==> config.mk <==
export PLATFORM = asap7
export DESIGN_NAME = aes_col_unit
export DESIGN_NICKNAME = d
export VERILOG_FILES = /design/src/rtl/aes_col_unit.sv
export SDC_FILE = /design/constraint.sdc
export NUM_CORES = 2
export LEC_CHECK = 0
export ABC_AREA = 1
export BUFFER_PORTS_ARGS = -buffer_cell BUFx2_ASAP7_75t_R
export CORE_MARGIN = 2.5
export CORE_UTILIZATION = 70
export CORNER = TC
export DETAILED_ROUTE_END_ITERATION = 7
export PLACE_DENSITY_LB_ADDON = 0.25
export SLEW_MARGIN = 20
export SYNTH_ARGS = -nofsm -noshare
export SYNTH_HDL_FRONTEND = slang
export SYNTH_SLANG_ARGS = --single-unit
==> constraint.sdc <==
# times in ps, capacitances in fF
create_clock -name clk -period 5570 [get_ports clk]
set_input_delay 557 -clock clk [delete_from_list [all_inputs] [get_ports clk]]
set_output_delay 557 -clock clk [all_outputs]
set_load 2 [all_outputs]
==> src/rtl/aes_col_unit.sv <==
// AES column step: SubBytes/InvSubBytes, with an optional MixColumns/InvMixColumns
// column contribution, XOR-accumulated into rs1. Handles a single selected byte
// or a full 4-byte column, processing LANES bytes per RUN cycle.
//
//   state  | meaning
//   -------+----------------------------------------------------------
//   IDLE   | ready for a request (in_ready=1)
//   RUN    | folding LANES byte contributions per cycle into acc
//   DONE   | result presented on out_rd/out_tag until out_ready
module aes_col_unit #(
   parameter int LANES = 1,
   parameter int TAG_W = 5
) (
   input  logic             clk,
   input  logic             rst,
   input  logic             in_valid,
   output logic             in_ready,
   input  logic [1:0]       in_op,
   input  logic             in_word,
   input  logic [1:0]       in_bs,
   input  logic [31:0]      in_rs1,
   input  logic [31:0]      in_rs2,
   input  logic [TAG_W-1:0] in_tag,
   output logic             out_valid,
   input  logic             out_ready,
   output logic [31:0]      out_rd,
   output logic [TAG_W-1:0] out_tag,
   output logic             busy
);

   generate
      if (!(LANES == 1 || LANES == 2 || LANES == 4)) begin : g_bad_lanes
         $error("aes_col_unit: LANES must be 1, 2 or 4");
      end
   endgenerate

   typedef enum logic [1:0] {S_IDLE, S_RUN, S_DONE} state_t;

   localparam logic [2:0] STEPS_WORD = 3'(4 / LANES);
   localparam logic [2:0] IDX_INC    = 3'(LANES);

   // GF(2^8) helpers, reduction polynomial x^8+x^4+x^3+x+1
   function automatic logic [7:0] xtime(input logic [7:0] a);
      return {a[6:0], 1'b0} ^ (a[7] ? 8'h1b : 8'h00);
   endfunction

   function automatic logic [7:0] gmul(input logic [7:0] a, input logic [7:0] b);
      logic [7:0] p;
      logic [7:0] x;
      p = 8'h00;
      x = a;
      for (int n = 0; n < 8; n++) begin
         if (b[n]) p = p ^ x;
         x = xtime(x);
      end
      return p;
   endfunction

   // a^254 is the multiplicative inverse (and maps 0 to 0, as the S-box wants)
   function automatic logic [7:0] gf_inv(input logic [7:0] a);
      logic [7:0] r;
      logic [7:0] sq;
      r  = 8'h01;
      sq = a;
      for (int n = 1; n < 8; n++) begin
         sq = gmul(sq, sq);
         r  = gmul(r, sq);
      end
      return r;
   endfunction

   function automatic logic [7:0] sbox(input logic [7:0] b);
      logic [7:0] x;
      x = gf_inv(b);
      return x ^ {x[6:0], x[7]} ^ {x[5:0], x[7:6]} ^ {x[4:0], x[7:5]}
               ^ {x[3:0], x[7:4]} ^ 8'h63;
   endfunction

   function automatic logic [7:0] inv_sbox(input logic [7:0] s);
      logic [7:0] y;
      y = {s[6:0], s[7]} ^ {s[4:0], s[7:5]} ^ {s[1:0], s[7:2]} ^ 8'h05;
      return gf_inv(y);
   endfunction

   function automatic logic [7:0] byte_of(input logic [31:0] w, input logic [2:0] i);
      case (i)
         3'd0:    return w[7:0];
         3'd1:    return w[15:8];
         3'd2:    return w[23:16];
         3'd3:    return w[31:24];
         default: return 8'h00;
      endcase
   endfunction

   // op[1] selects decrypt, op[0] selects the mix-column contribution
   function automatic logic [31:0] col_f(input logic [7:0] b, input logic [1:0] op,
                                         input logic [2:0] i);
      logic [7:0]  s;
      logic [31:0] m;
      s = op[1] ? inv_sbox(b) : sbox(b);
      if (!op[0])
         m = {24'h000000, s};
      else if (!op[1])
         m = {gmul(s, 8'h03), s, s, gmul(s, 8'h02)};
      else
         m = {gmul(s, 8'h0b), gmul(s, 8'h0d), gmul(s, 8'h09), gmul(s, 8'h0e)};
      case (i)
         3'd0:    return m;
         3'd1:    return {m[23:0], m[31:24]};
         3'd2:    return {m[15:0], m[31:16]};
         3'd3:    return {m[7:0],  m[31:8]};
         default: return m;
      endcase
   endfunction

   state_t             state_q, state_d;
   logic [1:0]         op_q, op_d;
   logic               word_q, word_d;
   logic [31:0]        rs2_q, rs2_d;
   logic [TAG_W-1:0]   tag_q, tag_d;
   logic [31:0]        acc_q, acc_d;
   logic [2:0]         idx_q, idx_d;
   logic [2:0]         steps_q, steps_d;
   logic               in_ready_q, in_ready_d;
   logic               out_valid_q, out_valid_d;
   logic [31:0]        out_rd_q, out_rd_d;
   logic [TAG_W-1:0]   out_tag_q, out_tag_d;
   logic               busy_q, busy_d;
   logic [31:0]        lane_x;

   // XOR of this cycle's lane contributions; byte mode only ever uses lane 0
   always_comb begin
      lane_x = 32'h0;
      for (int k = 0; k < LANES; k++) begin
         if (k == 0 || word_q)
            lane_x = lane_x ^ col_f(byte_of(rs2_q, idx_q + 3'(k)), op_q, idx_q + 3'(k));
      end
   end

   // next-state and registered-output logic
   always_comb begin
      state_d     = state_q;
      op_d        = op_q;
      word_d      = word_q;
      rs2_d       = rs2_q;
      tag_d       = tag_q;
      acc_d       = acc_q;
      idx_d       = idx_q;
      steps_d     = steps_q;
      in_ready_d  = in_ready_q;
      out_valid_d = out_valid_q;
      out_rd_d    = out_rd_q;
      out_tag_d   = out_tag_q;
      busy_d      = busy_q;
      case (state_q)
         S_IDLE: begin
            if (in_valid) begin
               state_d    = S_RUN;
               in_ready_d = 1'b0;
               busy_d     = 1'b1;
               op_d       = in_op;
               word_d     = in_word;
               rs2_d      = in_rs2;
               tag_d      = in_tag;
               acc_d      = in_rs1;
               idx_d      = in_word ? 3'd0 : {1'b0, in_bs};
               steps_d    = in_word ? STEPS_WORD : 3'd1;
            end
         end
         S_RUN: begin
            acc_d   = acc_q ^ lane_x;
            steps_d = steps_q - 3'd1;
            if (word_q) idx_d = idx_q + IDX_INC;
            if (steps_q == 3'd1) begin
               state_d     = S_DONE;
               out_valid_d = 1'b1;
               out_rd_d    = acc_q ^ lane_x;
               out_tag_d   = tag_q;
            end
         end
         S_DONE: begin
            if (out_ready) begin
               state_d     = S_IDLE;
               out_valid_d = 1'b0;
               in_ready_d  = 1'b1;
               busy_d      = 1'b0;
            end
         end
         default: begin
            state_d     = S_IDLE;
            out_valid_d = 1'b0;
            in_ready_d  = 1'b1;
            busy_d      = 1'b0;
         end
      endcase
   end

   // state registers; reset discards any in-flight request
   always_ff @(posedge clk or posedge rst) begin
      if (rst) begin
         state_q     <= S_IDLE;
         op_q        <= 2'b00;
         word_q      <= 1'b0;
         rs2_q       <= 32'h0;
         tag_q       <= '0;
         acc_q       <= 32'h0;
         idx_q       <= 3'd0;
         steps_q     <= 3'd0;
         in_ready_q  <= 1'b1;
         out_valid_q <= 1'b0;
         out_rd_q    <= 32'h0;
         out_tag_q   <= '0;
         busy_q      <= 1'b0;
      end else begin
         state_q     <= state_d;
         op_q        <= op_d;
         word_q      <= word_d;
         rs2_q       <= rs2_d;
         tag_q       <= tag_d;
         acc_q       <= acc_d;
         idx_q       <= idx_d;
         steps_q     <= steps_d;
         in_ready_q  <= in_ready_d;
         out_valid_q <= out_valid_d;
         out_rd_q    <= out_rd_d;
         out_tag_q   <= out_tag_d;
         busy_q      <= busy_d;
      end
   end

   assign in_ready  = in_ready_q;
   assign out_valid = out_valid_q;
   assign out_rd    = out_rd_q;
   assign out_tag   = out_tag_q;
   assign busy      = busy_q;

endmodule

# Yosys cells after proc, flatten, opt, wreduce, memory -nomap -nowiden
# Index checks and enable logic that the tools add are counted.
[classes] n_shift=0 eq_ne=10 n_addsub=2 bitwise_logic=399 mux=435 order_cmp=0 n_div=0 n_mul=0 n_reduce_logical=10
[ops] op="8-bit two-way mux" n=211
[ops] op="8-bit XOR" n=195
[ops] op="8-bit by 5-bit XOR with 8-bit output" n=185
[ops] op="5-bit two-way mux" n=187
[ops] op="32-bit two-way mux" n=3
[ops] op="32-bit case mux with 3 select lines" n=1
[ops] op="32-bit case mux with 2 select lines" n=1
[ops] op="8-bit case mux with 4 select lines" n=1
[ops] op="32-bit XOR" n=1
[ops] op="3-bit two-way mux" n=6
[ops] op="7-bit two-way mux" n=2
[ops] op="1-bit inverter (first input constant)" n=14
[ops] op="2-bit two-way mux" n=6
[ops] op="6-bit two-way mux" n=2
[ops] op="3-bit case mux with 2 select lines" n=2
[ops] op="3-bit AND reduction" n=4
[ops] op="1-bit case mux with 3 select lines" n=3
[ops] op="4-bit two-way mux" n=2
[ops] op="2-bit inequality test (second input constant)" n=4
[ops] op="1-bit two-way mux" n=7
[ops] op="3-bit by 1-bit == test with 1-bit output (second input constant)" n=2
[ops] op="3-bit by 2-bit == test with 1-bit output (second input constant)" n=2
[ops] op="2-bit case mux with 3 select lines" n=1
[ops] op="2-bit AND reduction" n=3
[ops] op="10 further kinds" n=11
[totals] ff_bits=120 latchBits=0 in_bits=78 elab_cells=869 mem_bits_ro=0 output_inout_bits=40 ram_bits=0 n_memories=0

# Logic depth before layout (Yosys ltp)
[logic_depth] depth_word=147 ltp_mapped=93 mapped_depth_nobuf=89

# Worst setup path after synthesis
# Ideal clock, no wire load.
[synth_path] path_kind="flip-flop to flip-flop" startpoint="register idx_q[0]" endpoint="register out_rd_q[21], in the netlist out_rd[21]" n_path_buf=5 period_less_slack_ps=2245.5 setup_time_ps=28.3 t_arrival_ps=2217.2 stages_incl_launch_ff=83 setup_slack_ps=3324.5 cell_sequence="DFFASRHQNx1 > BUFx6f > NAND2x2 > NOR2x2 > NAND2x1 > NAND2x1 > NOR2x2 > NAND2x1 > NAND2x2 > XOR2x2 > INVx4 > NAND2x2 > XOR2x2 > NAND2x1 > AOI21x1 > NOR2x2 > NOR2x2 > INVx2 > [... 47 more ...] > NOR2x1 > XOR2x2 > XOR2x2 > AO21x1 > AO21x1 > BUFx2 > AOI21x1 > OAI21x1 > NAND2x2 > XOR2x1 > NOR2x1 > OAI21x1 > INVx2 > NAND2x1 > NAND2x1 > NOR2x1 > OAI21x1 > OAI21x1"
[synth_between] elab_chain_len=141
[synth_lines] element="start, declared" line="122" rtl="logic [2:0] idx_q, idx_d;"
[synth_lines] element="start signal, assigned" line="221" rtl="idx_q <= idx_d;"
[synth_lines] element="3-bit by 2-bit == test with 1-bit output, or another cell as far along" line="86, 107"
[synth_lines] element="8-bit case mux with 4 select lines" line="86" rtl="case (i)"
[synth_lines] element="5-bit two-way mux" line="44" rtl="return {a[6:0], 1'b0} ^ (a[7] ? 8'h1b : 8'h00);"
[synth_lines] element="8-bit by 5-bit XOR with 8-bit output" line="44"
[synth_lines] element="8-bit XOR" line="53" rtl="if (b[n]) p = p ^ x;"
[synth_lines] element="8-bit two-way mux" line="53"
[synth_lines] element="8-bit XOR" line="53"
[synth_lines] element="8-bit two-way mux" line="53"
[synth_lines] element="[... 124 more ...]"
[synth_lines] element="8-bit by 5-bit XOR with 8-bit output" line="44"
[synth_lines] element="5-bit two-way mux" line="44"
[synth_lines] element="8-bit by 5-bit XOR with 8-bit output (2 in a row)" line="44"
[synth_lines] element="8-bit XOR" line="53"
[synth_lines] element="32-bit two-way mux" line="103" rtl="else if (!op[1])"
[synth_lines] element="32-bit two-way mux" line="101" rtl="if (!op[0])"
[synth_lines] element="32-bit case mux with 3 select lines *" line="107" rtl="case (i)"
[synth_lines] element="32-bit XOR *" line="177" rtl="out_rd_d = acc_q ^ lane_x;"
[synth_lines] element="end signal, assigned" line="225" rtl="out_rd_q <= out_rd_d;"
[synth_lines] element="end, declared" line="126" rtl="logic [31:0] out_rd_q, out_rd_d;"
# Every way passes the cells marked *; elsewhere a longest branch is shown, timed or not.
# A chain may end at the register's enable or synchronous reset.

# Worst setup path after layout
[layout_path] startpoint="register idx_q[0]" endpoint="register out_rd_q[27], in the netlist out_rd[27]"
[layout_between] elab_chain_len=141
[layout_lines] element="3-bit by 2-bit == test with 1-bit output, or another cell as far along" line="86, 107"
[layout_lines] element="8-bit case mux with 4 select lines" line="86"
[layout_lines] element="5-bit two-way mux, or another cell as far along" line="44"
[layout_lines] element="8-bit by 5-bit XOR with 8-bit output / 8-bit XOR (equally long branches)" line="44, 53"
[layout_lines] element="8-bit XOR / 8-bit two-way mux (equally long branches)" line="53"
[layout_lines] element="8-bit two-way mux / 8-bit XOR (equally long branches)" line="53"
[layout_lines] element="8-bit XOR / 8-bit two-way mux (equally long branches)" line="53"
[layout_lines] element="8-bit two-way mux / 8-bit XOR (equally long branches)" line="53"
[layout_lines] element="[... 125 more ...]"
[layout_lines] element="8-bit by 5-bit XOR with 8-bit output / 5-bit two-way mux (equally long branches)" line="44"
[layout_lines] element="5-bit two-way mux / 8-bit by 5-bit XOR with 8-bit output (equally long branches)" line="44"
[layout_lines] element="8-bit by 5-bit XOR with 8-bit output / 8-bit XOR (equally long branches)" line="44, 53"
[layout_lines] element="8-bit XOR" line="53"
[layout_lines] element="32-bit two-way mux" line="103"
[layout_lines] element="32-bit two-way mux" line="101"
[layout_lines] element="32-bit case mux with 3 select lines *" line="107"
[layout_lines] element="32-bit XOR *" line="177"
# Marks and branches as above.

==> results.md <==
Critical path:
- The worst-path cell with the longest stage delay is DFFASRHQNx1_ASAP7_75t_R.
- The kind of cell adding the most delay to the critical path is simple AND/OR/NAND/NOR gates.
- The critical path data required time is about 5600 ps.
- The count of buffer and inverter cells on the critical path is 7.
- The setup path with the least slack is of type flip-flop to flip-flop.
- STA classifies the critical path endpoint as a flip-flop.
- Among the stages of the critical path, the cell type that occurs most often is OAI21x1_ASAP7_75t_R.
- Along the worst path, the maximum fanout reaches 36.
- The largest stage delay on the critical path is roughly 130 ps.
- The data arrival at the endpoint of the critical path is 3088 ps.
- Setup slack on the worst reg-to-reg path comes out at around 2500 ps.
- The worst setup path is launched from a flip-flop.

Timing:
- The worst clock skew is 13.8 ps.
- The final critical-path share of the clock period is between 50% and 60%.
- At the pin with the least slew margin, the transition time is 251 ps.
- The total count of hold-check failures in the final report was 0.
- In this run the tightest slew margin relative to its limit is 21.7%.
- Setup repair after global routing left no endpoint under its margin.
- The number of max-slew violations in the final report was 0.
- Setup violations remaining at the end of the flow were counted as 0.
- The highest attainable clock frequency is 330 MHz.
- The accumulated negative setup slack is 0 ps.
- The post-layout minimum cycle time is ~3000 ps.

Cells and area:
- 0 antenna diodes ended up in the layout.
- The library cell used most frequently in the layout, excluding fill and tap cells, is NAND2x1_ASAP7_75t_R.
- The non-filler instance count after layout is ~7300.
- The final-stage net count is 7063.
- The multi-input gate area in the final layout is around 680 sq um.
- The finished cells cover ~790 sq um.
- The fraction of layout cells with a size suffix above 1 is between 10% and 20%.
- The area growth from synthesis to layout is 2.29%.
- The filler cells instantiated in the layout total 5842.
- In the final layout, flip-flops and latches occupy approximately 45 sq um.
- In the layout the commonest cells are NAND2x1_ASAP7_75t_R, NOR2x1_ASAP7_75t_R, AOI21x1_ASAP7_75t_R.

Clock tree:
- The number of levels in the clock H-tree is 4.
- The library cell used as clock root buffer is BUFx8_ASAP7_75t_R.
- The CTS clock-pin slew for the worst setup and hold paths is 14 ps.
- Clock latency on the worst-skew pair, taken at its later pin, is slightly above 80 ps.
- Once the clock tree was built, the resizer swapped 0 gates to a different size.
- The number of buffers created by CTS is 17.
- TritonCTS built the clock tree.
- Clock tree synthesis found a total of 120 sinks.
- Buffers added to address setup during post-CTS repair amount to 0.
- In this run the deepest clock path goes through 2 buffers.
- The post-cts hold buffer count is 0.

Yosys:
- In the synthesized netlist, the number of instances is 6879.
- In this run the cell area of the synthesized design comes to ~770 sq um.
- Counting flops and latches in the post-synthesis netlist gives between 100 and 150.
- The fraction of post-synthesis cell area in the top cell type by area is 15.5%.
- The synthesized area divided by synthesized cell count is about 0.11 sq um.
- Sorting the synthesized cells by area gives the leading types as AOI21x1_ASAP7_75t_R, OAI21x1_ASAP7_75t_R, XOR2x2_ASAP7_75t_R.
- AOI21x1_ASAP7_75t_R takes more of the synthesized area than any other cell.
- The fraction of registers with async set or reset after synthesis is 100%.
- For this run, the number of Yosys warnings is 1.
- The portion of the post-synthesis area used by sequential elements is ~5.9%.
- The synthesized netlist contains 38 unique library cells.
- The leading register cell type out of synthesis is DFFASRHQNx1_ASAP7_75t_R.

Floorplanning:
- The core region is between 1000 and 1500 sq um.
- Measured along the x axis, the die boundary spans approximately 38 um.
- The vertical extent of the die is 38.2 um.
- The overall die area is between 1000 and 1500 sq um.
- The initial standard-cell utilization of the core is 70.6%.
- The total number of placement rows is about 120.
- The count of pins on the block boundary is 118.

Place:
- After legalization and detailed placement, the total HPWL measured 15100 um.
- The post-place instance area is 780 sq um.
- The number of buffers added on ports is 117.
- After detailed placement, the design holds a cell count of a little over 7000.
- The last weighted congestion value of the routability-driven placer is about 0.64.

Hold path:
- The worst hold path belongs to the class flip-flop to flip-flop.

Route:
- In this run the remaining antenna-violating nets after routing total 0.
- The count of unresolved DRC violations after routing is 0.
- In the routed layout, each cell is associated on average with a via count of 8.16.
- The total vias in the final route is around 60000.
- The detailed router finished its first iteration with ~800 violations.
- The first-pass detailed-route iteration total is 7.
- The post-detailed-route wirelength per cell is between 2 and 2.5 um.
- For this block, the routed nets add up to around 18000 um of wire.

Global route:
- Global routing used 14.7% of the available tracks across all layers.
- Global routing finished with a remaining overflow of 0.
- The wire length of the first global-routing pass is 28100 um.
- Entering global routing, the biggest net connects 78 pins.
- The via count of the first global-routing pass is 53900.

Run status:
- The run finished with clean final reports.

Run:
- The count of max-cap constraint violations is 0.
==> stage by stage <==
| step | utilization (%) | hold WS [ps] | setup slack (ps) |
|---|---|---|---|
| after floorplan | - | 54.8 | 3325 |
| after global placement | 71.5 | 56.2 | 2635 |
| after detailed placement | 71.5 | 56.8 | 2568 |
| after CTS | 72.2 | 56.4 | 2568 |
| after global routing | 72.2 | 59.4 | 2429 |
| final | 72.2 | 55.7 | 2535 |
==> sequential cells by signal, summed over array words and instances (netlist names) <==
| register | cells |
|---|---|
| acc_q | 32 |
| busy | 1 |
| idx_q | 3 |
| in_ready | 1 |
| op_q | 2 |
| out_rd | 32 |
| out_tag | 5 |
| out_valid | 1 |
| rs2_q | 32 |
| state_q | 2 |
| steps_q | 3 |
| tag_q | 5 |
| word_q | 1 |
==> cell type report <==
class / instances / area share (%)
Clock buffer: 18 / 0.697
Clock inverter: 14 / 0.209
Inverter: 592 / 3.37
Multi-Input combinational cell: 5992 / 86.8
Sequential cell: 120 / 5.78
Tap cell: 306 / 1.13
Tie cell: 120 / 0.667
Timing Repair Buffer: 142 / 1.36
==> synth_stat cells, drive strengths merged (6+ instances only) <==
cell	n
NAND2	1198
AND2	124
AOI22	12
AO21	203
BUF	174
NOR3	122
NOR2	1075
AOI21	1020
AND3	30
OR3	9
OA21	33
OAI21	996
DFFASRHQN	120
NAND3	233
OR2	6
INV	592
XNOR2	195
XOR2	722
==> path summary, 6_finish.rpt <==
kind	start	endpoint	depth (start not counted)
worst min register to register	out_rd[0]	out_rd[0]	1
min in group asynchronous	rst	out_tag[3]	2
worst max-delay path	idx_q[0]	out_rd[27]	74
worst max register to register	idx_q[0]	out_rd[27]	74
worst min-delay path	out_rd[0]	out_rd[0]	1
max in group asynchronous	rst	acc_q[4]	3
==> cells by family (layout without fill, tap and decap cells) <==
| family | count (synthesis) | after routing | share of synthesized area (%) |
|---|---|---|---|
| flops | 120 | 120 | 5.91 |
| compound gates | 2277 | 2277 | 33.8 |
| xor+xnor | 917 | 917 | 19.1 |
| other cells | 1 | 120 | 0.00569 |
| buf+inv | 766 | 766 | 5.32 |
| simple gates | 2798 | 2798 | 35.8 |
==> metal layers <==
metal | part of all wire (%) | up-vias | routed length [um] | global-route usage [%]
M7 | 0 | - | 0 | 0
M6 | 0.044 | 2 | 8 | 0
M5 | 2.0 | 8 | 367 | 1.99
M4 | 11 | 332 | 2070 | 2.18
M3 | 52 | 3864 | 9510 | 32.6
M2 | 34 | 32700 | 6230 | 33.7
M1 | - | 22700 | - | -
Power is left out: the tool's default activity adds up to more than one toggle a clock period on the data nets, which glitch-free logic cannot reach.
